This design was run with modified .lib files in place of the original ASAP7 PDK's. Gate delays, capacitances and power were changed (see the excerpt below), so these are not the results of the original ASAP7. The PDK's .lef, .gds and wire RC files are unchanged.

### src/rtl/cpu_pkg.sv
// Shared CPU pipeline definitions: constants, next-PC select codes and alignment helper.
// Used by the fetch stage (if_stage), which honours the optional IF_DELAY_SLOT_EN build macro.
package cpu_pkg;

    localparam logic [31:0] NOP_INSTR        = 32'h0000_0000;
    localparam logic [31:0] DEFAULT_RESET_PC = 32'h0000_0000;
    localparam logic [31:0] PC_INCR          = 32'h0000_0004;
    localparam logic [31:0] WORD_MASK        = 32'hFFFF_FFFC;

    typedef enum logic [1:0] {
        SEQ = 2'b00,
        BR  = 2'b01,
        JR  = 2'b10,
        J   = 2'b11
    } pc_sel_e;

    // Force a byte address onto a word boundary
    function automatic logic [31:0] word_align(input logic [31:0] addr);
        return addr & WORD_MASK;
    endfunction

endpackage

### src/rtl/if_stage_if.sv
// Fetch-stage bus: control/redirect inputs, instruction-memory port and the IF/ID outputs.
interface if_stage_if;

    logic        stall_i;
    logic        br_taken_i;
    logic [31:0] br_target_i;
    logic        j_taken_i;
    logic [31:0] j_target_i;
    logic        jr_taken_i;
    logic [31:0] jr_target_i;
    logic [31:0] imem_addr_o;
    logic [31:0] imem_rdata_i;
    logic [31:0] id_instr_o;
    logic [31:0] id_pc4_o;
    logic        id_valid_o;

    modport master (
        input  stall_i, br_taken_i, br_target_i, j_taken_i, j_target_i,
               jr_taken_i, jr_target_i, imem_rdata_i,
        output imem_addr_o, id_instr_o, id_pc4_o, id_valid_o
    );

    modport slave (
        output stall_i, br_taken_i, br_target_i, j_taken_i, j_target_i,
               jr_taken_i, jr_target_i, imem_rdata_i,
        input  imem_addr_o, id_instr_o, id_pc4_o, id_valid_o
    );

endinterface

### src/rtl/pc_next_sel.sv
// Combinational next-PC priority mux: stall holds, then branch, JR, J, else PC+4.
module pc_next_sel
    import cpu_pkg::*;
(
    input  logic [31:0] pc,
    input  logic        stall,
    input  logic        id_valid,
    input  logic        br_taken,
    input  logic [31:0] br_target,
    input  logic        jr_taken,
    input  logic [31:0] jr_target,
    input  logic        j_taken,
    input  logic [31:0] j_target,
    output pc_sel_e     sel,
    output logic [31:0] next_pc
);

    logic taken_en_s;

    // Taken requests only count for a live, non-stalled instruction in ID
    always_comb begin
        taken_en_s = id_valid & ~stall;
        sel        = SEQ;
        if (taken_en_s & br_taken) begin
            sel = BR;
        end else if (taken_en_s & jr_taken) begin
            sel = JR;
        end else if (taken_en_s & j_taken) begin
            sel = J;
        end else begin
            sel = SEQ;
        end
    end

    // Resolve the selected source into a word-aligned next PC
    always_comb begin
        next_pc = word_align(pc + PC_INCR);
        if (stall) begin
            next_pc = pc;
        end else begin
            case (sel)
                SEQ:     next_pc = word_align(pc + PC_INCR);
                BR:      next_pc = word_align(br_target);
                JR:      next_pc = word_align(jr_target);
                J:       next_pc = word_align(j_target);
                default: next_pc = word_align(pc + PC_INCR);
            endcase
        end
    end

endmodule

### src/rtl/if_stage.sv
// Instruction-fetch stage: PC register, next-PC selection and IF/ID pipeline register.
// Build option IF_DELAY_SLOT_EN keeps the fetched delay-slot instruction on a redirect.
module if_stage
    import cpu_pkg::*;
#(
    parameter logic [31:0] RESET_PC = DEFAULT_RESET_PC
) (
    input  logic          clk,
    input  logic          rst_n,
    if_stage_if.master    bus
);

    logic [31:0] pc_r;
    logic [31:0] pc4_s;
    logic [31:0] next_pc_s;
    pc_sel_e     sel_s;
    logic        redirect_s;

    logic [31:0] id_instr_r;
    logic [31:0] id_pc4_r;
    logic        id_valid_r;
    logic [31:0] id_instr_nxt_s;
    logic [31:0] id_pc4_nxt_s;
    logic        id_valid_nxt_s;

    assign pc4_s      = pc_r + PC_INCR;
    assign redirect_s = (sel_s != SEQ);

    pc_next_sel u_pc_next_sel (
        .pc        (pc_r),
        .stall     (bus.stall_i),
        .id_valid  (id_valid_r),
        .br_taken  (bus.br_taken_i),
        .br_target (bus.br_target_i),
        .jr_taken  (bus.jr_taken_i),
        .jr_target (bus.jr_target_i),
        .j_taken   (bus.j_taken_i),
        .j_target  (bus.j_target_i),
        .sel       (sel_s),
        .next_pc   (next_pc_s)
    );

    // IF/ID next state: hold on stall, squash or keep delay slot on redirect
    always_comb begin
        id_instr_nxt_s = id_instr_r;
        id_pc4_nxt_s   = id_pc4_r;
        id_valid_nxt_s = id_valid_r;
        if (bus.stall_i) begin
            id_instr_nxt_s = id_instr_r;
            id_pc4_nxt_s   = id_pc4_r;
            id_valid_nxt_s = id_valid_r;
        end else if (redirect_s) begin
`ifdef IF_DELAY_SLOT_EN
            id_instr_nxt_s = bus.imem_rdata_i;
            id_valid_nxt_s = 1'b1;
`else
            id_instr_nxt_s = NOP_INSTR;
            id_valid_nxt_s = 1'b0;
`endif
            id_pc4_nxt_s   = pc4_s;
        end else begin
            id_instr_nxt_s = bus.imem_rdata_i;
            id_pc4_nxt_s   = pc4_s;
            id_valid_nxt_s = 1'b1;
        end
    end

    // PC and IF/ID state registers
    always_ff @(posedge clk or negedge rst_n) begin
        if (!rst_n) begin
            pc_r       <= word_align(RESET_PC);
            id_instr_r <= NOP_INSTR;
            id_pc4_r   <= 32'h0000_0000;
            id_valid_r <= 1'b0;
        end else begin
            pc_r       <= next_pc_s;
            id_instr_r <= id_instr_nxt_s;
            id_pc4_r   <= id_pc4_nxt_s;
            id_valid_r <= id_valid_nxt_s;
        end
    end

    assign bus.imem_addr_o = pc_r;
    assign bus.id_instr_o  = id_instr_r;
    assign bus.id_pc4_o    = id_pc4_r;
    assign bus.id_valid_o  = id_valid_r;

endmodule

### src/flat_wrapper.sv
// flat-port wrapper written by rule: the top's interface ports become plain ports
module if_stage_flat import cpu_pkg::*;
#(
    parameter logic [31:0] RESET_PC = DEFAULT_RESET_PC
)
  (clk, rst_n, bus_stall_i, bus_br_taken_i, bus_br_target_i, bus_j_taken_i, bus_j_target_i, bus_jr_taken_i, bus_jr_target_i, bus_imem_rdata_i, bus_imem_addr_o, bus_id_instr_o, bus_id_pc4_o, bus_id_valid_o);
  if_stage_if bus_i ();
  input  logic clk;
  input  logic rst_n;
  input wire logic [$bits(bus_i.stall_i)-1:0] bus_stall_i;
  input wire logic [$bits(bus_i.br_taken_i)-1:0] bus_br_taken_i;
  input wire logic [$bits(bus_i.br_target_i)-1:0] bus_br_target_i;
  input wire logic [$bits(bus_i.j_taken_i)-1:0] bus_j_taken_i;
  input wire logic [$bits(bus_i.j_target_i)-1:0] bus_j_target_i;
  input wire logic [$bits(bus_i.jr_taken_i)-1:0] bus_jr_taken_i;
  input wire logic [$bits(bus_i.jr_target_i)-1:0] bus_jr_target_i;
  input wire logic [$bits(bus_i.imem_rdata_i)-1:0] bus_imem_rdata_i;
  output wire logic [$bits(bus_i.imem_addr_o)-1:0] bus_imem_addr_o;
  output wire logic [$bits(bus_i.id_instr_o)-1:0] bus_id_instr_o;
  output wire logic [$bits(bus_i.id_pc4_o)-1:0] bus_id_pc4_o;
  output wire logic [$bits(bus_i.id_valid_o)-1:0] bus_id_valid_o;
  assign bus_i.stall_i = bus_stall_i;
  assign bus_i.br_taken_i = bus_br_taken_i;
  assign bus_i.br_target_i = bus_br_target_i;
  assign bus_i.j_taken_i = bus_j_taken_i;
  assign bus_i.j_target_i = bus_j_target_i;
  assign bus_i.jr_taken_i = bus_jr_taken_i;
  assign bus_i.jr_target_i = bus_jr_target_i;
  assign bus_i.imem_rdata_i = bus_imem_rdata_i;
  assign bus_imem_addr_o = bus_i.imem_addr_o;
  assign bus_id_instr_o = bus_i.id_instr_o;
  assign bus_id_pc4_o = bus_i.id_pc4_o;
  assign bus_id_valid_o = bus_i.id_valid_o;
  if_stage #(.RESET_PC(RESET_PC)) u_core (.clk(clk), .rst_n(rst_n), .bus(bus_i));
endmodule
### config.mk
export PLATFORM = asap7
export DESIGN_NAME = if_stage_flat
export DESIGN_NICKNAME = d
export VERILOG_FILES = /design/src/rtl/cpu_pkg.sv /design/src/rtl/if_stage_if.sv /design/src/rtl/pc_next_sel.sv /design/src/rtl/if_stage.sv /design/src/flat_wrapper.sv
export SDC_FILE = /design/constraint.sdc
export NUM_CORES = 1
export LEC_CHECK = 0
export BUFFER_PORTS_ARGS = -buffer_cell BUFx2_ASAP7_75t_R
export CORE_UTILIZATION = 55
export CORNER = TC
export DETAILED_ROUTE_END_ITERATION = 12
export GPL_TIMING_DRIVEN = 0
export PLACE_DENSITY = 0.87
export SLEW_MARGIN = 15
export SYNTH_ARGS = -nofsm -noshare
export SYNTH_HDL_FRONTEND = slang
export SYNTH_SLANG_ARGS = --single-unit
export TC_NLDM_LIB_FILES = /design/modified/asap7sc7p5t_AO_RVT_TT_nldm_211120.lib /design/modified/asap7sc7p5t_INVBUF_RVT_TT_nldm_220122.lib /design/modified/asap7sc7p5t_OA_RVT_TT_nldm_211120.lib /design/modified/asap7sc7p5t_SIMPLE_RVT_TT_nldm_211120.lib /design/modified/asap7sc7p5t_SEQ_RVT_TT_nldm_220123.lib
export TNS_END_PERCENT = 10
### constraint.sdc
# times in ps, capacitances in fF
create_clock -name clk -period 1005 [get_ports clk]
set_input_delay 50.25 -clock clk [delete_from_list [all_inputs] [get_ports clk]]
set_output_delay 50.25 -clock clk [all_outputs]
set_load 3 [all_outputs]
### asap7_excerpts/config.mk
# From asap7/config.mk (excerpt)
# A value set with ?= is a default, which the design's own settings replace.
export DONT_USE_CELLS          = *x1p*_ASAP7* *xp*_ASAP7*
export DONT_USE_CELLS          += SDF* ICG*
export MIN_ROUTING_LAYER       ?= M2
export MIN_CLK_ROUTING_LAYER   ?= M4
export MAX_ROUTING_LAYER       ?= M7
### asap7_excerpts/tech.lef
# From asap7/lef/asap7_tech_1x_201209.lef (excerpt)
LAYER M2
  TYPE ROUTING ;
  DIRECTION HORIZONTAL ;
  WIDTH 0.018 ;
  PITCH 0.045 0.036 ;
END M2
LAYER M3
  TYPE ROUTING ;
  DIRECTION VERTICAL ;
  PITCH 0.036 ;
  WIDTH 0.018 ;
END M3
LAYER M4
  TYPE ROUTING ;
  DIRECTION HORIZONTAL ;
  PITCH 0.048 ;
  WIDTH 0.024 ;
END M4
LAYER M5
  TYPE ROUTING ;
  DIRECTION VERTICAL ;
  PITCH 0.048 ;
  WIDTH 0.024 ;
END M5
LAYER M6
  TYPE ROUTING ;
  DIRECTION HORIZONTAL ;
  PITCH 0.064 ;
  WIDTH 0.032 ;
END M6
LAYER M7
  TYPE ROUTING ;
  DIRECTION VERTICAL ;
  PITCH 0.064 ;
  WIDTH 0.032 ;
  TYPE ROUTING ;
  DIRECTION VERTICAL ;
END M7
# From asap7/lef/asap7sc7p5t_28_R_1x_220121a.lef (excerpt)
SITE asap7sc7p5t
  CLASS CORE ;
  SIZE 0.054 BY 0.270 ;
END asap7sc7p5t
### asap7_excerpts/setRC.tcl
# From asap7/setRC.tcl (excerpt)
# Resistance in kohm and capacitance in fF, per um of wire. Final timing uses extracted values instead.
set_layer_rc -layer M2 -resistance 4.62311E-02 -capacitance 1.84542E-01
set_layer_rc -layer M3 -resistance 3.63251E-02 -capacitance 1.53955E-01
set_layer_rc -layer M4 -resistance 2.03083E-02 -capacitance 1.89434E-01
set_layer_rc -layer M5 -resistance 1.93005E-02 -capacitance 1.71593E-01
set_layer_rc -layer M6 -resistance 1.18619E-02 -capacitance 1.76146E-01
set_layer_rc -layer M7 -resistance 1.25311E-02 -capacitance 1.47030E-01
set_wire_rc -signal -resistance 3.23151E-02 -capacitance 1.73323E-01
set_wire_rc -clock -resistance 5.13971E-02 -capacitance 1.44549E-01
### asap7_excerpts/modified/cells.lib
/* Modified .lib (not the original ASAP7 values) */
/* Excerpt of the modified library that the flow read. It holds, for a selection of cell families,
   the type with the most total area after synthesis of run 1. Some cells of the worst setup path
   after synthesis of run 1 are included. Delay tables are given for some arcs of that path, cut to
   the rows and columns near its slews and loads. Where several tables fit an arc's edges, the
   slowest sets its delay; tables that set no delay on this path are left out. The other tables are
   samples, cut to their first index points. All files have the units and conditions of the first.
   Other cells, attributes and tables are omitted. */
/* /design/modified/asap7sc7p5t_AO_RVT_TT_nldm_211120.lib (modified) */
library (asap7sc7p5t_AO_RVT_TT_nldm_211120) {
  delay_model : table_lookup;
  capacitive_load_unit (1,ff);
  leakage_power_unit : "1pW";
  time_unit : "1ps";
  voltage_unit : "1V";
  nom_voltage : 0.7;
  lu_table_template (delay_template_7x7_x1) {
    variable_1 : input_net_transition;
    variable_2 : total_output_net_capacitance;
  }
  power_lut_template (power_template_7x7_x1) {
    variable_1 : input_transition_time;
    variable_2 : total_output_net_capacitance;
  }
  cell (AO211x2_ASAP7_75t_R) {
    area : 0.23328;
    pin (Y) {
      direction : output;
      function : "(A1 * A2) + (B) + (C)";
      timing () {
        related_pin : "B";
        timing_sense : positive_unate;
        timing_type : combinational;
        when : "(A1 * !A2 * !C)";
        cell_rise (delay_template_7x7_x1) {
          index_1 ("20, 40, 80, 160");
          index_2 ("1.44, 2.88");
          values ( \
            "41.8872, 47.3631", \
            "51.5013, 56.9748", \
            "66.1692, 71.9704", \
            "86.7558, 93.1118" \
          );
        }
      }
    }
    pin (A1) {
      direction : input;
      capacitance : 1.08558;
      rise_capacitance : 1.06767;
      fall_capacitance : 1.08558;
    }
    pin (A2) {
      direction : input;
      capacitance : 1.02287;
      rise_capacitance : 1.01375;
      fall_capacitance : 1.02287;
    }
    pin (B) {
      direction : input;
      capacitance : 0.984161;
      rise_capacitance : 0.967723;
      fall_capacitance : 0.984161;
    }
    pin (C) {
      direction : input;
      capacitance : 1.03184;
      rise_capacitance : 1.03184;
      fall_capacitance : 1.02966;
    }
  }
  cell (AO31x2_ASAP7_75t_R) {
    area : 0.23328;
    leakage_power () {
      value : 446.602;
    }
    pin (Y) {
      direction : output;
      function : "(A1 * A2 * A3) + (B)";
      internal_power () {
        related_pin : "B";
        when : "(!A1 * !A2 * !A3)";
        rise_power (power_template_7x7_x1) {
          index_1 ("5, 10, 20");
          index_2 ("1.44, 2.88, 5.76");
          values ( \
            "0.205933, 0.218033, 0.2291", \
            "0.193088, 0.204435, 0.217362", \
            "0.178872, 0.186493, 0.197397" \
          );
        }
      }
    }
    pin (A1) {
      direction : input;
      capacitance : 1.32907;
      rise_capacitance : 1.31458;
      fall_capacitance : 1.32907;
    }
    pin (A2) {
      direction : input;
      capacitance : 1.23713;
      rise_capacitance : 1.23713;
      fall_capacitance : 1.23479;
    }
    pin (A3) {
      direction : input;
      capacitance : 1.22478;
      rise_capacitance : 1.22478;
      fall_capacitance : 1.22137;
    }
    pin (B) {
      direction : input;
      capacitance : 1.09413;
      rise_capacitance : 1.09413;
      fall_capacitance : 1.09266;
    }
  }
}
/* /design/modified/asap7sc7p5t_INVBUF_RVT_TT_nldm_220122.lib (modified) */
library (asap7sc7p5t_INVBUF_RVT_TT_nldm_211120) {
  lu_table_template (delay_template_7x7_x1) {
    variable_1 : input_net_transition;
    variable_2 : total_output_net_capacitance;
  }
  power_lut_template (power_template_7x7_x1) {
    variable_1 : input_transition_time;
    variable_2 : total_output_net_capacitance;
  }
  cell (BUFx2_ASAP7_75t_R) {
    area : 0.0729;
    leakage_power () {
      value : 130.969;
    }
    pin (Y) {
      direction : output;
      function : "A";
    }
    pin (A) {
      direction : input;
      capacitance : 0.806761;
      rise_capacitance : 0.806761;
      fall_capacitance : 0.806687;
    }
  }
  cell (BUFx3_ASAP7_75t_R) {
    area : 0.08748;
    pin (Y) {
      direction : output;
      function : "A";
      timing () {
        related_pin : "A";
        timing_sense : positive_unate;
        timing_type : combinational;
        cell_rise (delay_template_7x7_x1) {
          index_1 ("40, 80");
          index_2 ("5.76, 11.52");
          values ( \
            "42.3516, 52.6987", \
            "51.8211, 62.1761" \
          );
        }
      }
    }
    pin (A) {
      direction : input;
      capacitance : 0.950681;
      rise_capacitance : 0.950681;
      fall_capacitance : 0.950645;
    }
  }
  cell (INVx1_ASAP7_75t_R) {
    area : 0.04374;
    leakage_power () {
      value : 48.6009;
    }
    pin (Y) {
      direction : output;
      function : "!A";
      timing () {
        related_pin : "A";
        timing_sense : negative_unate;
        timing_type : combinational;
        cell_rise (delay_template_7x7_x1) {
          index_1 ("5, 10, 20");
          index_2 ("0.72, 1.44, 2.88");
          values ( \
            "7.66694, 10.9238, 17.2888", \
            "9.65629, 12.8936, 19.2173", \
            "12.8685, 16.9481, 23.4927" \
          );
        }
      }
      internal_power () {
        related_pin : "A";
        rise_power (power_template_7x7_x1) {
          index_1 ("5, 10");
          index_2 ("0.72, 1.44");
          values ( \
            "0.154402, 0.158441", \
            "0.147621, 0.151432" \
          );
        }
      }
    }
    pin (A) {
      direction : input;
      capacitance : 0.836903;
      rise_capacitance : 0.836903;
      fall_capacitance : 0.836523;
    }
  }
}
/* /design/modified/asap7sc7p5t_OA_RVT_TT_nldm_211120.lib (modified) */
library (asap7sc7p5t_OA_RVT_TT_nldm_211120) {
  lu_table_template (delay_template_7x7_x1) {
    variable_1 : input_net_transition;
    variable_2 : total_output_net_capacitance;
  }
  cell (OAI21x1_ASAP7_75t_R) {
    area : 0.11664;
    leakage_power () {
      value : 170.904;
    }
    pin (Y) {
      direction : output;
      function : "(!A1 * !A2) + (!B)";
      timing () {
        related_pin : "A1";
        timing_sense : negative_unate;
        timing_type : combinational;
        cell_rise (delay_template_7x7_x1) {
          index_1 ("5, 10");
          index_2 ("0.72, 1.44, 2.88");
          values ( \
            "11.9847, 15.2904, 21.8512", \
            "13.7444, 17.0833, 23.6855" \
          );
        }
      }
    }
    pin (A1) {
      direction : input;
      capacitance : 1.45724;
      rise_capacitance : 1.45724;
      fall_capacitance : 1.43714;
    }
    pin (A2) {
      direction : input;
      capacitance : 1.24777;
      rise_capacitance : 1.24777;
      fall_capacitance : 1.24767;
    }
    pin (B) {
      direction : input;
      capacitance : 1.6384;
      rise_capacitance : 1.6356;
      fall_capacitance : 1.6384;
    }
  }
}
/* /design/modified/asap7sc7p5t_SIMPLE_RVT_TT_nldm_211120.lib (modified) */
library (asap7sc7p5t_SIMPLE_RVT_TT_nldm_211120) {
  lu_table_template (delay_template_7x7_x1) {
    variable_1 : input_net_transition;
    variable_2 : total_output_net_capacitance;
  }
  cell (AND3x1_ASAP7_75t_R) {
    area : 0.08748;
    leakage_power () {
      value : 210.588;
    }
    pin (Y) {
      direction : output;
      function : "(A * B * C)";
    }
    pin (A) {
      direction : input;
      capacitance : 0.855145;
      rise_capacitance : 0.854198;
      fall_capacitance : 0.855145;
    }
    pin (B) {
      direction : input;
      capacitance : 0.801872;
      rise_capacitance : 0.801872;
      fall_capacitance : 0.784596;
    }
    pin (C) {
      direction : input;
      capacitance : 0.80082;
      rise_capacitance : 0.80082;
      fall_capacitance : 0.781952;
    }
  }
  cell (AND5x1_ASAP7_75t_R) {
    area : 0.11664;
    pin (Y) {
      direction : output;
      function : "(A * B * C * D * E)";
      timing () {
        related_pin : "C";
        timing_sense : positive_unate;
        timing_type : combinational;
        cell_rise (delay_template_7x7_x1) {
          index_1 ("20, 40, 80");
          index_2 ("5.76, 11.52, 23.04");
          values ( \
            "124.803, 172.11, 263.901", \
            "132.05, 179.401, 271.205", \
            "144.605, 192.304, 284.214" \
          );
        }
      }
    }
    pin (A) {
      direction : input;
      capacitance : 0.747408;
      rise_capacitance : 0.744637;
      fall_capacitance : 0.747408;
    }
    pin (B) {
      direction : input;
      capacitance : 0.67811;
      rise_capacitance : 0.67811;
      fall_capacitance : 0.662621;
    }
    pin (C) {
      direction : input;
      capacitance : 0.676764;
      rise_capacitance : 0.676764;
      fall_capacitance : 0.659585;
    }
    pin (D) {
      direction : input;
      capacitance : 0.678851;
      rise_capacitance : 0.678851;
      fall_capacitance : 0.660137;
    }
    pin (E) {
      direction : input;
      capacitance : 0.732285;
      rise_capacitance : 0.732285;
      fall_capacitance : 0.712117;
    }
  }
  cell (NAND2x1_ASAP7_75t_R) {
    area : 0.08748;
    leakage_power () {
      value : 159.662;
    }
    pin (Y) {
      direction : output;
      function : "(!A) + (!B)";
      timing () {
        related_pin : "A";
        timing_sense : negative_unate;
        timing_type : combinational;
        cell_rise (delay_template_7x7_x1) {
          index_1 ("5, 10");
          index_2 ("0.72, 1.44, 2.88");
          values ( \
            "18.1599, 23.3473, 33.4649", \
            "21.1619, 26.5195, 36.6033" \
          );
        }
      }
    }
    pin (A) {
      direction : input;
      capacitance : 0.990183;
      rise_capacitance : 0.990183;
      fall_capacitance : 0.953971;
    }
    pin (B) {
      direction : input;
      capacitance : 0.990331;
      rise_capacitance : 0.988843;
      fall_capacitance : 0.990331;
    }
  }
  cell (NOR2x1_ASAP7_75t_R) {
    area : 0.08748;
    leakage_power () {
      value : 152.637;
    }
    pin (Y) {
      direction : output;
      function : "(!A * !B)";
    }
    pin (A) {
      direction : input;
      capacitance : 1.33181;
      rise_capacitance : 1.28178;
      fall_capacitance : 1.33181;
    }
    pin (B) {
      direction : input;
      capacitance : 1.35285;
      rise_capacitance : 1.35285;
      fall_capacitance : 1.34956;
    }
  }
  cell (NOR3x1_ASAP7_75t_R) {
    area : 0.16038;
    pin (Y) {
      direction : output;
      function : "(!A * !B * !C)";
      timing () {
        related_pin : "C";
        timing_sense : negative_unate;
        timing_type : combinational;
        cell_rise (delay_template_7x7_x1) {
          index_1 ("20, 40");
          index_2 ("2.88, 5.76");
          values ( \
            "38.3206, 56.1017", \
            "44.538, 62.7151" \
          );
        }
      }
    }
    pin (A) {
      direction : input;
      capacitance : 1.75007;
      rise_capacitance : 1.75007;
      fall_capacitance : 1.74597;
    }
    pin (B) {
      direction : input;
      capacitance : 1.70002;
      rise_capacitance : 1.63187;
      fall_capacitance : 1.70002;
    }
    pin (C) {
      direction : input;
      capacitance : 1.64282;
      rise_capacitance : 1.56747;
      fall_capacitance : 1.64282;
    }
  }
  cell (OR4x1_ASAP7_75t_R) {
    area : 0.10206;
    leakage_power () {
      value : 155.447;
    }
    pin (Y) {
      direction : output;
      function : "(A) + (B) + (C) + (D)";
    }
    pin (A) {
      direction : input;
      capacitance : 0.61406;
      rise_capacitance : 0.61406;
      fall_capacitance : 0.610273;
    }
    pin (B) {
      direction : input;
      capacitance : 0.568411;
      rise_capacitance : 0.557306;
      fall_capacitance : 0.568411;
    }
    pin (C) {
      direction : input;
      capacitance : 0.56421;
      rise_capacitance : 0.55314;
      fall_capacitance : 0.56421;
    }
    pin (D) {
      direction : input;
      capacitance : 0.584249;
      rise_capacitance : 0.571436;
      fall_capacitance : 0.584249;
    }
  }
  cell (OR5x1_ASAP7_75t_R) {
    area : 0.11664;
    pin (Y) {
      direction : output;
      function : "(A) + (B) + (C) + (D) + (E)";
      timing () {
        related_pin : "A";
        timing_sense : positive_unate;
        timing_type : combinational;
        cell_fall (delay_template_7x7_x1) {
          index_1 ("40, 80");
          index_2 ("0.72, 1.44");
          values ( \
            "74.8071, 82.0666", \
            "89.769, 97.4755" \
          );
        }
      }
    }
    pin (A) {
      direction : input;
      capacitance : 0.532161;
      rise_capacitance : 0.532161;
      fall_capacitance : 0.530756;
    }
    pin (B) {
      direction : input;
      capacitance : 0.483757;
      rise_capacitance : 0.471901;
      fall_capacitance : 0.483757;
    }
    pin (C) {
      direction : input;
      capacitance : 0.482046;
      rise_capacitance : 0.46985;
      fall_capacitance : 0.482046;
    }
    pin (D) {
      direction : input;
      capacitance : 0.482695;
      rise_capacitance : 0.470752;
      fall_capacitance : 0.482695;
    }
    pin (E) {
      direction : input;
      capacitance : 0.521122;
      rise_capacitance : 0.508314;
      fall_capacitance : 0.521122;
    }
  }
  cell (TIEHIx1_ASAP7_75t_R) {
    area : 0.04374;
    leakage_power () {
      value : 1.21003;
    }
    pin (H) {
      direction : output;
      function : "1";
    }
  }
  cell (XNOR2x2_ASAP7_75t_R) {
    area : 0.16038;
    leakage_power () {
      value : 447.055;
    }
    pin (Y) {
      direction : output;
      function : "(A * B) + (!A * !B)";
      timing () {
        related_pin : "A";
        timing_sense : positive_unate;
        timing_type : combinational;
        when : "B";
        cell_rise (delay_template_7x7_x1) {
          index_1 ("5, 10");
          index_2 ("1.44, 2.88, 5.76");
          values ( \
            "23.6847, 27.6819, 34.5462", \
            "24.9335, 28.9302, 35.7959" \
          );
        }
      }
    }
    pin (A) {
      direction : input;
      capacitance : 1.20609;
      rise_capacitance : 1.20081;
      fall_capacitance : 1.20609;
    }
    pin (B) {
      direction : input;
      capacitance : 1.16603;
      rise_capacitance : 1.16603;
      fall_capacitance : 1.03635;
    }
  }
}
/* /design/modified/asap7sc7p5t_SEQ_RVT_TT_nldm_220123.lib (modified) */
library (asap7sc7p5t_SEQ_RVT_TT_nldm_220123) {
  lu_table_template (delay_template_7x7) {
    variable_1 : input_net_transition;
    variable_2 : total_output_net_capacitance;
  }
  power_lut_template (passive_power_template_7x1) {
    variable_1 : input_transition_time;
  }
  cell (DFFASRHQNx1_ASAP7_75t_R) {
    area : 0.37908;
    leakage_power () {
      value : 507.857;
    }
    pin (QN) {
      direction : output;
      function : "IQN";
      timing () {
        related_pin : "CLK";
        timing_sense : non_unate;
        timing_type : rising_edge;
        cell_fall (delay_template_7x7) {
          index_1 ("5, 10, 20");
          index_2 ("1.44, 2.88, 5.76");
          values ( \
            "74.9916, 86.7088, 104.032", \
            "77.2167, 88.9396, 106.263", \
            "81.5498, 93.275, 110.602" \
          );
        }
      }
    }
    pin (CLK) {
      direction : input;
      capacitance : 0.638801;
      rise_capacitance : 0.638801;
      fall_capacitance : 0.636312;
      internal_power () {
        when : "(!D * !RESETN * !SETN * !QN)";
        rise_power (passive_power_template_7x1) {
          index_1 ("5, 10");
          values ( \
            "0.264344, 0.261467" \
          );
        }
      }
    }
    pin (D) {
      direction : input;
      capacitance : 0.775117;
      rise_capacitance : 0.775117;
      fall_capacitance : 0.771082;
    }
    pin (RESETN) {
      direction : input;
      capacitance : 1.02091;
      rise_capacitance : 1.02091;
      fall_capacitance : 1.01751;
    }
    pin (SETN) {
      direction : input;
      capacitance : 1.48964;
      rise_capacitance : 1.48659;
      fall_capacitance : 1.48964;
    }
    ff (IQN,IQNN) {
      clear : "!SETN";
      clocked_on : "CLK";
      next_state : "!D";
      preset : "!RESETN";
    }
  }
}
Results with the modified .lib:
* Word-level counts from Yosys, hierarchy flattened
Cells that the tools add are included.
** Operators by class
- Add/sub/neg operators :: 1
- Bitwise logic cells :: 5
- Mux-type cells :: 6
- Equality and inequality tests :: 3
- Reduce and logical (&&, ||, !) cells :: 2
** Operators by type and width (count)
- 32-bit one-hot mux with 4 select lines :: 1
- 32-bit by 3-bit adder with 32-bit output (second input constant) :: 1
- 32-bit 2-to-1 mux :: 1
- 2-bit 2-to-1 mux :: 3
- 1-bit AND :: 4
- 2-bit equality test (second input constant) :: 2
- 2-bit by 1-bit equality test with 1-bit output (second input constant) :: 1
- 2-bit logical NOT :: 1
- 2-bit nonzero test :: 1
- 1-bit 2-to-1 mux :: 1
- 1-bit NOT :: 1
** Storage, ports and cells
- Output and inout bits :: 97
- Flip-flop bits (word level) :: 97
- Logic and storage cells :: 21

* Longest topological paths before layout
Gate-level depths: netlist of run 1.
- Depth after elaboration :: 8
- Gate-level depth with buffers :: 7
- Depth with buffers taken out :: 4

* Hierarchy
From an unflattened synthesis of run 1, not the netlist that was laid out.
** Second synthesis, totals
- Cells, all modules :: 649
- Area, all modules :: 89.025 um^2
** Modules (own cells, without submodules)
- if_stage :: area an instance 60.420 um^2, cells each 379, sequential area each 36.771 um^2, times used 1
- pc_next_sel :: area an instance 28.606 um^2, cells each 270, sequential area each 0.000 um^2, times used 1

* Worst setup path after synthesis of run 1
Ideal clock, no wire load.
- Kind :: reg2reg
- Start point :: reg u_core.pc_r[2] (netlist: u_core.bus.imem_addr_o[2])
- End point :: reg u_core.pc_r[25] (netlist: u_core.bus.imem_addr_o[25])
- Setup slack :: 500.3 ps
- Arrival time :: 468.7 ps
- Library setup time :: 36.1 ps
- Cell stages (with the launch flop) :: 7
- Cell sequence :: DFFASRHQNx1 > OR5x1 > BUFx3 > NOR3x1 > BUFx3 > AND5x1 > AO211x2
** Between the ends
- Longest elaborated chain between the ends :: 2
** RTL lines
- from (decl) :: RTL line if_stage.sv:13 : logic [31:0] pc_r;
- from (signal assigned) :: RTL line if_stage.sv:71 : pc_r <= word_align(RESET_PC);
- from (signal assigned) :: RTL line if_stage.sv:76 : pc_r <= next_pc_s;
- 32-bit by 3-bit adder with 32-bit output
- 32-bit one-hot mux with 4 select lines :: RTL line pc_next_sel.sv:41 : case (sel)
No other way between the ends. The select of a mux whose other input is x is not followed.
A chain may end at the register's enable or synchronous reset.

* Worst setup path after layout of run 1
Ends and elaborated chain as after synthesis.

* Cells and area after synthesis of run 1, for the excerpt's cell types
** Cells by type
- DFFASRHQNx1 :: count 93, area of all instances 35.254 um^2
- AO31x2 :: count 27, area of all instances 6.299 um^2
- INVx1 :: count 101, area of all instances 4.418 um^2
- AND3x1 :: count 42, area of all instances 3.674 um^2
- BUFx2 :: count 48, area of all instances 3.499 um^2
- AO211x2 :: count 9, area of all instances 2.100 um^2
- OR4x1 :: count 19, area of all instances 1.939 um^2
- OAI21x1 :: count 15, area of all instances 1.750 um^2
- XNOR2x2 :: count 6, area of all instances 0.962 um^2
- AND5x1 :: count 6, area of all instances 0.700 um^2
- NOR2x1 :: count 8, area of all instances 0.700 um^2
- NAND2x1 :: count 7, area of all instances 0.612 um^2
- OR5x1 :: count 4, area of all instances 0.467 um^2
- NOR3x1 :: count 2, area of all instances 0.321 um^2
- BUFx3 :: count 3, area of all instances 0.262 um^2
- TIEHIx1 :: count 1, area of all instances 0.044 um^2
- types not in the excerpt (20) :: count 191, area of all instances 20.879 um^2
- total :: count 582, area of all instances 83.879 um^2

* Worst setup path after synthesis of run 1, arc by arc
Ideal clock, no wire load.
** Launch
- Kind :: reg2reg
- Clock arrival at the launching flip-flop :: 0.0 ps
** Arcs
- DFFASRHQNx1 :: pins CLK to QN, edge in and out rise to fall, input slew 0.0 ps, output load 5.66 fF, cell delay 101.2 ps, arrival at the output 101.2 ps
- OR5x1 :: pins A to Y, edge in and out fall to fall, input slew 72.0 ps, output load 0.95 fF, cell delay 89.2 ps, arrival at the output 190.4 ps
- BUFx3 :: pins A to Y, edge in and out fall to fall, input slew 31.1 ps, output load 4.67 fF, cell delay 39.5 ps, arrival at the output 229.9 ps
- NOR3x1 :: pins C to Y, edge in and out fall to rise, input slew 20.5 ps, output load 2.99 fF, cell delay 39.1 ps, arrival at the output 269.0 ps
- BUFx3 :: pins A to Y, edge in and out rise to rise, input slew 66.3 ps, output load 10.09 fF, cell delay 56.4 ps, arrival at the output 325.3 ps
- AND5x1 :: pins C to Y, edge in and out rise to rise, input slew 45.3 ps, output load 0.97 fF, cell delay 94.3 ps, arrival at the output 419.6 ps
- AO211x2 :: pins B to Y, edge in and out rise to rise, input slew 40.2 ps, output load 0.78 fF, cell delay 49.0 ps, arrival at the output 468.7 ps
** At the end point
- Arrival time :: 468.7 ps
- Data required time :: 968.9 ps
- Setup slack :: 500.3 ps

Results with the modified .lib:
==> qor.txt, run 1 <==
status -> finished, final reports clean
min Tclk post-route -> 554.2 ps
fmax -> 1805 MHz
core area -> 149.6 um2
drt initial violations -> 210
startpoint types -> flop
Hold Violations, Final -> 0
die width -> 14.35 um
Critical Path AT -> 631 ps
measured slew at the worst slew-check pin -> 193.9 ps
Fill cells -> 728
distinct cell type count after synthesis -> 36
Synth Register Bits -> 93
layout cell share with drive strength beyond 1 -> 47.95%
post-route cell area -> 114.1 um2
relative slew slack -> 39.42%
final WL -> 2476 um
DRC viols -> 0
Initial Utilization -> 56.07%
I/O pin count -> 231
TritonRoute pass-1 iters -> 4
post-synthesis sequential area ratio -> 42.03%
TritonCTS clock tree -> built
setup violators final -> 0
Die ar. -> 205.9 um2
pin count of the biggest net entering global routing -> 26
Mapped Cells -> 582
via count -> 7,802
Worst-Skew Late Latency -> 104 ps
TNS Setup -> 0 ps
final period utilization -> 55.14%
GRT overflow -> 0
RSZ-0062 raised after global routing -> no
Pwr Density -> 3537 nW/um2
Post-Place Cell Area -> 107.4 um2
Worst EP required -> 1082 ps
CTS Buffer Depth -> 2
Via density -> 7.333
kind of critical path -> flop to flop
register area -> 35.25 um2
HPWL Detailed -> 1878 um
Avg WL per Cell -> 2.327 um
Lkg Pwr -> 112.7 nW
nets@finish -> 1,103
area delta synth->final -> 36.00%
Worst Clk Skew -> 9.192 ps
Post-DRT Antenna Nets -> 0
# resized after CTS -> 0
All-Layer GR Usage -> 14.20%
first-pass GRT wire length -> 3649 um
H-tree Lvls -> 3
Critical Path End Type -> flop
Worst-path clk slew -> 51 ps
worst-path fanout max -> 10
number of buffer cells added on primary ports -> 218
clock root buffer -> BUFx4
Final Wtd Congestion -> 0.6107
vias in the first global route -> 6,840
# rows -> 45
area occupied by multi-input gates -> 40.36 um2
CTS Buf Count -> 9
MaxCap Viol Count -> 0
total clock sinks -> 93
ant diodes -> 0
Mapped Area -> 83.88 um2
die height -> 14.35 um
HP Class -> input port to flop
Peak VDD IR -> 0.001302 V
syn avg cell area -> 0.1441 um2
Max Slew Vio Count -> 0
YS warnings -> 1
## power breakdown
part	internal, mW	leakage, nW	total (mW)	switching, mW
Sequential	0.115	27.9	0.137	0.0216
Combinational	0.0865	82.8	0.184	0.0977
Clock	0.0241	2.02	0.0824	0.0583
## metal layers
layer	wire length [um]	track usage (%)	vias to the layer above
M7	0	0	-
M6	0	0	0
M5	172	7.061	0
M4	391	4.758	176
M3	1132	26.24	828
M2	780	32.24	4063
M1	-	-	2735
## layout make-up
class	count	share of cell area, %
multi-input combinational	335	35.38
timing repair buffer	281	18.49
sequential	93	30.90
inverter	101	3.873
buffer	51	3.298
tie	97	3.719
clock inverter	7	1.227
tap	90	2.301
clock buffer	9	0.8052
## stage by stage
step                worst slack [ps]  total power [mW]  util [%]  hold slack [ps]  std cells
finish                         450.8            0.4035     76.26            2.758       1064
floorplan                      500.3            0.2632         -            22.95        677
global placement               466.9            0.3151     71.23            79.58        985
detailed placement             463.3            0.3172     71.78            64.21        988
CTS                            456.2            0.4007     75.82          0.08249       1055
global route                   445.1            0.4133     76.26           0.2639       1064
## synthesized netlist by cell type
cell type | count | area (um2)
AO21x1 | 49 | 4.287
INVx1 | 101 | 4.418
OR2x2 | 10 | 0.8748
DFFASRHQNx1 | 93 | 35.25
AO221x1 | 20 | 2.916
OR4x2 | 1 | 0.1166
OR5x1 | 4 | 0.4666
OAI22x1 | 1 | 0.1458
AND4x1 | 11 | 1.123
AOI211x1 | 1 | 0.1750
OR3x1 | 13 | 1.137
AOI221x1 | 2 | 0.4082
AND2x2 | 33 | 2.887
AO211x2 | 9 | 2.100
OA22x2 | 5 | 0.7290
AO32x1 | 7 | 0.8165
NAND2x1 | 7 | 0.6124
OAI21x1 | 15 | 1.750
XOR2x2 | 1 | 0.1604
AO31x2 | 27 | 6.299
NAND3x1 | 1 | 0.1604
NOR3x1 | 2 | 0.3208
BUFx2 | 48 | 3.499
AO222x2 | 10 | 1.750
AOI22x1 | 1 | 0.1458
OA31x2 | 3 | 0.6561
TIELOx1 | 1 | 0.04374
AO22x1 | 7 | 0.9185
NOR2x1 | 8 | 0.6998
XNOR2x2 | 6 | 0.9623
OR4x1 | 19 | 1.939
TIEHIx1 | 1 | 0.04374
BUFx3 | 3 | 0.2624
AND5x1 | 6 | 0.6998
OA21x2 | 14 | 1.429
AND3x1 | 42 | 3.674
## sequential cells by signal, summed over array words and instances, names as in the netlist
register / cells
u_core.bus.id_instr_o: 32
u_core.bus.id_valid_o: 1
u_core.bus.imem_addr_o: 30
u_core.bus.id_pc4_o: 30
## critical path, stage by stage, from the launching register on
cell and delay (ps):
DFFASRHQNx1 125, OR5x1 98, BUFx3 43, NOR3x1 46, BUFx3 63, AND5x1 98, AO211x2 50
## cells by family (layout without fill, tap and decap cells)
logic type / count (synthesis) / in the layout / synth area share [%]
simple gates: 157 / 157 / 17.54
compound gates: 171 / 171 / 29.24
flops: 93 / 93 / 42.03
other cells: 2 / 97 / 0.1043
xor+xnor: 7 / 7 / 1.338
buf+inv: 152 / 449 / 9.751
## worst paths after layout
kind / slack, ps / cells after the start / from / end
setup / recovery: 451 / 6 / u_core.bus.imem_addr_o[2] / u_core.bus.imem_addr_o[25]
hold / removal: 3 / 3 / bus_imem_rdata_i[0] / u_core.bus.id_instr_o[0]
setup reg to reg: 451 / 6 / u_core.bus.imem_addr_o[2] / u_core.bus.imem_addr_o[25]
hold reg to reg: 78 / 1 / u_core.bus.id_pc4_o[8] / u_core.bus.id_pc4_o[8]
max in group asynchronous: 887 / 5 / rst_n / u_core.bus.id_instr_o[0]
min in group asynchronous: 20 / 5 / rst_n / u_core.bus.id_pc4_o[28]
## layout by cell type, fill, tap and decap left out, drive strengths merged
master / count
BUF: 341
INV: 105
DFFASRHQN: 93
TIEHI: 93
AO21: 49
AND3: 42
AND2: 33
AO31: 27
AO221: 20
OR4: 20
OAI21: 15
OA21: 14
OR3: 13
AND4: 11
OR2: 10
AO222: 10
AO211: 9
NOR2: 8
NAND2: 7
AO32: 7
AO22: 7
AND5: 6
XNOR2: 6
OA22: 5
OR5: 4
TIELO: 4
OA31: 3
CKINVDC: 3
NOR3: 2
AOI221: 2
NAND3: 1
OAI22: 1
AOI211: 1
AOI22: 1
XOR2: 1
## repair_timing
| item | in CTS | in global routing |
|---|---|---|
| endpoints found under the hold margin | 73 | 9 |
| hold buffers | 51 | 9 |
| setup buffers | 0 | 0 |
Power figures use the tool's default switching activity.
==> run 2, diff against run 1 <==
Settings changed: ABC_AREA from default to 1, CORE_UTILIZATION 55 to 48, PLACE_DENSITY 0.87 to 0.8.
Clock period 1005 ps to 482 ps, I/O delays scaled along.
Results with the modified .lib:
==> run 2 against run 1 <==
  * The flow now finishes with violations (setup timing)
  * Synthesized area up 5.4%
  * Synthesized cell count is 19% higher
  * Final cell count is 27% higher
  * Worst setup slack worse by 460 ps
  * Design area increased by 15%
  * Core utilization down 2.6 points
  * Hold slack worse by 0.78 ps
  * Sequential share of layout area down 4.1 points
  * Wire length increased by 2.8%
  * Count of clock-buffer cells in the layout did not move
  * Critical path type unchanged
  * Largest cell class unchanged
  * Largest power group unchanged
==> qor.txt, run 2 <==
area delta synth->final -> 48.92% (was 36.00%)
synth top area cells -> DFFASRHQNx1 (40%), OAI21x1 (11%), INVx1 (8.4%), NOR2x1 (7.2%), NAND2x1 (6.3%) (was DFFASRHQNx1 (42%), AO31x2 (7.5%), INVx1 (5.3%), AO21x1 (5.1%), AND3x1 (4.4%))
dpl cells -> 1,110 (was 988)
Peak VDD IR -> 0.002201 V (was 0.001302 V)
Post-Place Cell Area -> 112.2 um2 (was 107.4 um2)
Sw Pwr -> 0.4399 mW (was 0.1775 mW)
cell taking the most area after synthesis -> DFFASRHQNx1 (unchanged)
total clock sinks -> 93 (unchanged)
clock root buffer -> BUFx4 (unchanged)
Worst-path clk slew -> 53 ps (was 51 ps)
Max Slew Vio Count -> 0 (unchanged)
Post-synth ARST share -> 100.0% (unchanged)
GRT overflow -> 0 (unchanged)
M2 WL -> 868 um (was 780 um)
H-tree Lvls -> 3 (unchanged)
register area -> 35.25 um2 (unchanged)
max reg flops -> 32 (unchanged)
nets@finish -> 1,383 (was 1,103)
Die ar. -> 242.4 um2 (was 205.9 um2)
via count -> 8,282 (was 7,802)
Logic pwr share -> 48.4% (was 45.7%)
Post-DRT Antenna Nets -> 0 (unchanged)
post-synthesis sequential area ratio -> 39.89% (was 42.03%)
All-Layer GR Usage -> 12.89% (was 14.20%)
family with the most delay on the worst path -> simple AND/OR/NAND/NOR gates (unchanged)
post-route cell area -> 131.6 um2 (was 114.1 um2)
die width -> 15.57 um (was 14.35 um)
DRC viols -> 0 (unchanged)
Routed M3 length -> 1218 um (was 1132 um)
TritonCTS clock tree -> built (unchanged)
Critical Path End Type -> flop (unchanged)
Avg WL per Cell -> 1.883 um (was 2.327 um)
worst-path fanout max -> 5 (was 10)
internal power -> 0.4799 mW (was 0.2258 mW)
first-pass GRT wire length -> 3952 um (was 3649 um)
Hold Violations, Final -> 0 (unchanged)
min Tclk post-route -> 488.6 ps (was 554.2 ps)
Critical Path AT -> 566 ps (was 631 ps)
Lkg Pwr -> 123.7 nW (was 112.7 nW)
kind of critical path -> flop to flop (unchanged)
switch share -> 47.82% (was 44.00%)
core area -> 178.6 um2 (was 149.6 um2)
commonest non-fill, non-tap cell in the layout -> BUFx2 (unchanged)
startpoint types -> flop (unchanged)
HPWL Detailed -> 1771 um (was 1878 um)
I/O pin count -> 231 (unchanged)
Crit-path slowest cell -> DFFASRHQNx1 (unchanged)
Synth top cells by count -> INVx1 (170), DFFASRHQNx1 (93), OAI21x1 (86), NOR2x1 (73), NAND2x1 (64) (was INVx1 (101), DFFASRHQNx1 (93), AO21x1 (49), BUFx2 (48), AND3x1 (42))
final period utilization -> 101.4% (was 55.14%)
Worst-Skew Late Latency -> 105 ps (was 104 ps)
pin count of the biggest net entering global routing -> 37 (was 26)
failing checks -> setup timing
clock share of power -> 19.2% (was 20.4%)
Pwr Density -> 6990 nW/um2 (was 3537 nW/um2)
number of buffer cells added on primary ports -> 220 (was 218)
distinct cell type count after synthesis -> 22 (was 36)
vias in the first global route -> 7,891 (was 6,840)
layout cell share with drive strength beyond 1 -> 45.22% (was 47.95%)
HP Class -> input port to flop (unchanged)
relative slew slack -> 27.06% (was 39.42%)
top-count cell post-synth -> INVx1 (unchanged)
drt initial violations -> 73 (was 210)
final WL -> 2546 um (was 2476 um)
fmax -> 2047 MHz (was 1805 MHz)
CTS Buf Count -> 9 (unchanged)
sequential share of power -> 32.4% (was 33.9%)
Initial Utilization -> 49.48% (was 56.07%)
die height -> 15.57 um (was 14.35 um)
Synth Register Bits -> 93 (unchanged)
measured slew at the worst slew-check pin -> 233.4 ps (was 193.9 ps)
# rows -> 49 (was 45)
Mapped Area -> 88.37 um2 (was 83.88 um2)
syn avg cell area -> 0.1271 um2 (was 0.1441 um2)
Worst Clk Skew -> 10.27 ps (was 9.192 ps)
Worst EP required -> 559 ps (was 1082 ps)
YS warnings -> 1 (unchanged)
CTS Buffer Depth -> 2 (unchanged)
Setup WS post-layout -> -6.577 ps (was 450.8 ps)
RSZ-0062 raised after global routing -> yes (was no)
CP most frequent cell -> NOR2x1 (was BUFx3)
most frequent cells in the layout -> BUFx2 (464), INVx1 (170), DFFASRHQNx1 (93), TIEHIx1 (93), OAI21x1 (86) (was BUFx2 (325), INVx1 (101), DFFASRHQNx1 (93), TIEHIx1 (93), AO21x1 (49))
top-area cell type share of the netlist area -> 39.89% (was 42.03%)
status -> finished with violations (was finished, final reports clean)
Via density -> 6.126 (was 7.333)
ant diodes -> 0 (unchanged)
TritonRoute pass-1 iters -> 4 (unchanged)
setup violators final -> 4 (was 0)
Mapped Cells -> 695 (was 582)
Worst Path Buf+Inv -> 0 (was 2)
Non-Filler Instances -> 1,352 (was 1,064)
Final Wtd Congestion -> 0.5524 (was 0.6107)
M4 wire length -> 344 um (was 391 um)
Slowest Stage Delay on Critical Path -> 127 ps (was 125 ps)
Fill cells -> 849 (was 728)
MaxCap Viol Count -> 0 (unchanged)
area occupied by multi-input gates -> 43.70 um2 (was 40.36 um2)
crit-path cells -> NOR2x1 > NAND2x1 > NOR2x1 > NAND2x1 > NOR2x1 > XOR2x2 > OAI21x1 (was OR5x1 > BUFx3 > NOR3x1 > BUFx3 > AND5x1 > AO211x2)
Top FF cell, synth -> DFFASRHQNx1 (unchanged)
[run 2: cell types whose count changed after synthesis, moves of 27 or more]
cell	delta
INVx1	+69
AND3x1	-41
NOR2x1	+65
NAND2x1	+57
AO22x1	+28
AO31x2	-27
OAI21x1	+71
AO21x1	-33
[run 2: path summary, 6_finish.rpt]
path	from	to	slack, ps	cells after the start
worst min-delay path	bus_jr_target_i[26]	u_core.bus.imem_addr_o[26]	2	6
max in group asynchronous	rst_n	u_core.bus.id_instr_o[8]	359	5
worst min register to register	u_core.bus.id_pc4_o[8]	u_core.bus.id_pc4_o[8]	77	1
worst max-delay path	u_core.bus.imem_addr_o[21]	u_core.bus.imem_addr_o[31]	-7	7
worst max register to register	u_core.bus.imem_addr_o[21]	u_core.bus.imem_addr_o[31]	-7	7
min in group asynchronous	rst_n	u_core.bus.imem_addr_o[25]	9	5
[run 2: timing repair]
item                                    4_1_cts  5_1_grt
resized for setup                             7        3
pin swaps                                     7        4
setup buffers                                 9        6
cloned                                        0        0
endpoints found under the setup margin       35       34
hold buffers                                211        0
endpoints found under the hold margin       152        0
[run 2: power by group through the flow]
stage	Clock (mW)	Combinational, mW	Sequential, mW
6_report	0.177	0.445	0.298
5_1_grt	0.185	0.463	0.301
4_1_cts	0.178	0.435	0.298
3_5_place_dp	0	0.381	0.307
3_3_place_gp	0	0.377	0.308
2_1_floorplan	0	0.273	0.301
[run 2: per-layer routing]
| metal | GRT usage, % | up-vias |
|---|---|---|
| M6 | 0 | 0 |
| M7 | 0 | - |
| M4 | 4.478 | 120 |
| M3 | 25.74 | 669 |
| M5 | 4.367 | 2 |
| M2 | 28.47 | 4343 |
| M1 | - | 3148 |
[run 2: cell families after synthesis]
family | synth area share (%)
AO/OA/AOI/OAI | 21.73
XOR/XNOR | 3.267
AND/OR/NAND/NOR | 23.79
buffers and inverters | 11.22
flip-flops | 39.89
other | 0.09899
[run 2: layout make-up]
cell class              count  share of cell area (%)
tie cells                  97                   3.224
clock buffers               9                  0.6980
inverters                 170                   5.650
well taps                  98                   2.172
clock inverters             7                  0.8088
multi-input cells         396                   33.20
plain buffers              34                   1.883
flip-flops and latches     93                   26.79
repair buffers            448                   25.57
[run 2: worst min-delay path, cell delays in order]
cell     delay [ps]
BUFx2            20
BUFx2            24
INVx1            11
OAI21x1          14
NOR3x1           25
OAI21x1          14
[run 2: metrics by stage]
step                TNS [ps]  util [%]  hold WS (ps)  worst slack (ps)  power [mW]
floorplan                  0         -        -3.200             3.797      0.5743
global placement      -283.3     62.38         61.44            -37.12      0.6842
detailed placement    -339.1     62.83         41.05            -36.34      0.6886
CTS                   -5.263     73.29        0.2106            -4.321      0.9106
global route          -317.5     73.68        0.8837            -18.92      0.9485
finish                -21.58     73.68         1.983            -6.577      0.9199
==> run 3, diff against run 2 <==
Settings changed: ABC_AREA 1 to 0, CAP_MARGIN from default to 20, CORE_UTILIZATION 48 to 47, PLACE_DENSITY 0.8 to 0.79.
Results with the modified .lib:
==> run 3 against run 2 <==
  * The flow still finishes with violations (setup timing)
  * Final cell count fell by 13%
  * Sequential power fell by 6%
  * Sequential share of layout area rose by 1.8 points
  * First-iteration DRC count rose to 3.0 times the previous value
  * Core utilization fell by 3.6 points
  * Global-route usage rose by 1.3 points
  * Clock power fell by 3%
  * Critical endpoint is now u_core.bus.id_pc4_o[23]
  * Largest cell class unchanged
  * Largest power group unchanged
==> qor.txt, run 3 (synthesized netlist as in run 1, its figures left out) <==
status -> finished with violations (unchanged)
failing checks -> setup timing (unchanged)
MaxCap Viol Count -> 0 (unchanged)
Hold EP -> u_core.bus.imem_addr_o[17] (was u_core.bus.imem_addr_o[26])
HP Class -> input port to flop (unchanged)
clock share of power -> 19.7% (was 19.2%)
ant diodes -> 0 (unchanged)
Peak VDD IR -> 0.002537 V (was 0.002201 V)
fmax -> 1928 MHz (was 2047 MHz)
Hold Violations, Final -> 0 (unchanged)
Critical Path AT -> 595 ps (was 566 ps)
hold path startpoint -> bus_br_target_i[17] (was bus_jr_target_i[26])
Final Power -> 0.8747 mW (was 0.9199 mW)
number of buffer cells added on primary ports -> 218 (was 220)
pin count of the biggest net entering global routing -> 30 (was 37)
die height -> 15.36 um (was 15.57 um)
die width -> 15.36 um (was 15.57 um)
HPWL Detailed -> 1954 um (was 1771 um)
All-Layer GR Usage -> 14.20% (was 12.89%)
core area -> 175.7 um2 (was 178.6 um2)
kind of critical path -> flop to flop (unchanged)
min Tclk post-route -> 518.6 ps (was 488.6 ps)
TritonCTS clock tree -> built (unchanged)
post-route cell area -> 123.2 um2 (was 131.6 um2)
# rows -> 49 (unchanged)
Via density -> 7.086 (was 6.126)
Max Slew Vio Count -> 0 (unchanged)
sequential share of power -> 32.1% (was 32.4%)
Sw Pwr -> 0.3839 mW (was 0.4399 mW)
startpoint types -> flop (unchanged)
clock root buffer -> BUFx4 (unchanged)
commonest non-fill, non-tap cell in the layout -> BUFx2 (unchanged)
Critical Path End Type -> flop (unchanged)
Initial Utilization -> 47.73% (was 49.48%)
drt initial violations -> 218 (was 73)
measured slew at the worst slew-check pin -> 146.7 ps (was 233.4 ps)
Post-DRT Antenna Nets -> 0 (unchanged)
TritonRoute pass-1 iters -> 4 (unchanged)
dpl cells -> 996 (was 1,110)
area delta synth->final -> 46.91% (was 48.92%)
reg2reg end -> u_core.bus.id_pc4_o[23] (was u_core.bus.imem_addr_o[31])
CTS Buf Count -> 9 (unchanged)
Worst-path clk slew -> 54 ps (was 53 ps)
Post-Place Cell Area -> 108.0 um2 (was 112.2 um2)
Worst EP required -> 558 ps (was 559 ps)
Reg2Reg Setup Slack -> -37 ps (was -7 ps)
switch share -> 43.89% (was 47.82%)
first-pass GRT wire length -> 4073 um (was 3952 um)
Final Wtd Congestion -> 0.6077 (was 0.5524)
Pwr Density -> 7098 nW/um2 (was 6990 nW/um2)
worst r2r src -> u_core.bus.imem_addr_o[10] (was u_core.bus.imem_addr_o[21])
worst-path fanout max -> 6 (was 5)
I/O pin count -> 231 (unchanged)
Avg WL per Cell -> 2.353 um (was 1.883 um)
internal power -> 0.4907 mW (was 0.4799 mW)
setup violators final -> 21 (was 4)
CTS Buffer Depth -> 2 (unchanged)
Setup WS post-layout -> -36.57 ps (was -6.577 ps)
vias in the first global route -> 7,703 (was 7,891)
relative slew slack -> 54.17% (was 27.06%)
H-tree Lvls -> 3 (unchanged)
Worst R2R Path Depth -> 5 (was 7)
layout cell share with drive strength beyond 1 -> 53.70% (was 45.22%)
hold depth -> 4 (was 6)
RSZ-0062 raised after global routing -> yes (unchanged)
max reg flops -> 32 (unchanged)
via count -> 8,362 (was 8,282)
nets@finish -> 1,211 (was 1,383)
total clock sinks -> 93 (unchanged)
Non-Filler Instances -> 1,180 (was 1,352)
final period utilization -> 107.6% (was 101.4%)
Logic pwr share -> 48.3% (was 48.4%)
Worst-Skew Late Latency -> 106 ps (was 105 ps)
Die ar. -> 235.9 um2 (was 242.4 um2)
final WL -> 2777 um (was 2546 um)
most frequent cells in the layout -> BUFx2 (420), INVx1 (101), DFFASRHQNx1 (93), TIEHIx1 (93), AO21x1 (49) (was BUFx2 (464), INVx1 (170), DFFASRHQNx1 (93), TIEHIx1 (93), OAI21x1 (86))
Worst Clk Skew -> 10.80 ps (was 10.27 ps)
Lkg Pwr -> 122.7 nW (was 123.7 nW)
GRT overflow -> 0 (unchanged)
DRC viols -> 0 (unchanged)
## run 3: area by class of cell
type / instances / area (um2)
buffer: 51 / 3.922
sequential: 93 / 35.25
inverter: 101 / 4.418
tap: 98 / 2.858
tie: 97 / 4.243
fill: 852 / 52.52
timing repair buffer: 389 / 29.41
multi-input combinational: 335 / 41.01
clock buffer: 9 / 0.9185
clock inverter: 7 / 1.196
## run 3: worst max-delay path, stage by stage (launching register included)
cell and delay (ps):
DFFASRHQNx1 120, OR5x1 119, OR3x1 76, BUFx3 41
OR4x2 98, AOI221x1 35
## run 3: routing by layer
| metal | wire length [um] | GRT usage [%] | share of wire, % | up-vias |
|---|---|---|---|---|
| M7 | 0 | 0 | 0 | - |
| M6 | 0 | 0 | 0 | 0 |
| M5 | 167 | 4.783 | 6.0 | 0 |
| M4 | 427 | 5.214 | 15 | 181 |
| M3 | 1318 | 28.39 | 47 | 876 |
| M2 | 864 | 31.24 | 31 | 4356 |
| M1 | - | - | - | 2949 |
## run 3: power groups by stage
stage	clock [mW]	combinational, mW	sequential, mW
2_1_floorplan	0	0.265	0.285
3_5_place_dp	0	0.373	0.292
3_3_place_gp	0	0.368	0.292
4_1_cts	0.172	0.417	0.279
6_report	0.172	0.422	0.280
5_1_grt	0.178	0.436	0.282
## run 3: timing repair
item | CTS | global route
hold buffers | 156 | 2
endpoints found under the setup margin | 38 | 33
pin swaps | 13 | 6
gates resized for setup | 9 | 3
setup buffers | 9 | 1
endpoints found under the hold margin | 101 | 2
## run 3: per-stage QoR
step	setup TNS (ps)	hold WS (ps)	setup slack [ps]	util, %
2_1_floorplan	-65.38	-3.200	-16.50	-
3_3_place_gp	-766.6	70.96	-46.30	60.85
3_5_place_dp	-952.8	31.51	-52.71	61.46
4_1_cts	-318.2	0.03404	-33.87	69.91
5_1_grt	-581.0	0.2642	-45.55	70.12
6_report	-404.9	1.366	-36.57	70.12
## run 3: how the worst max path moves through the flow
stage                                          start                      end  slack (ps)
final                     u_core.bus.imem_addr_o[10]  u_core.bus.id_pc4_o[23]         -37
after global routing      u_core.bus.imem_addr_o[10]  u_core.bus.id_pc4_o[23]         -46
after CTS                 u_core.bus.imem_addr_o[10]  u_core.bus.id_pc4_o[23]         -34
after detailed placement   u_core.bus.imem_addr_o[2]  u_core.bus.id_pc4_o[27]         -53
after global placement     u_core.bus.imem_addr_o[2]  u_core.bus.id_pc4_o[27]         -46
after floorplan            u_core.bus.imem_addr_o[2]  u_core.bus.id_pc4_o[23]         -17
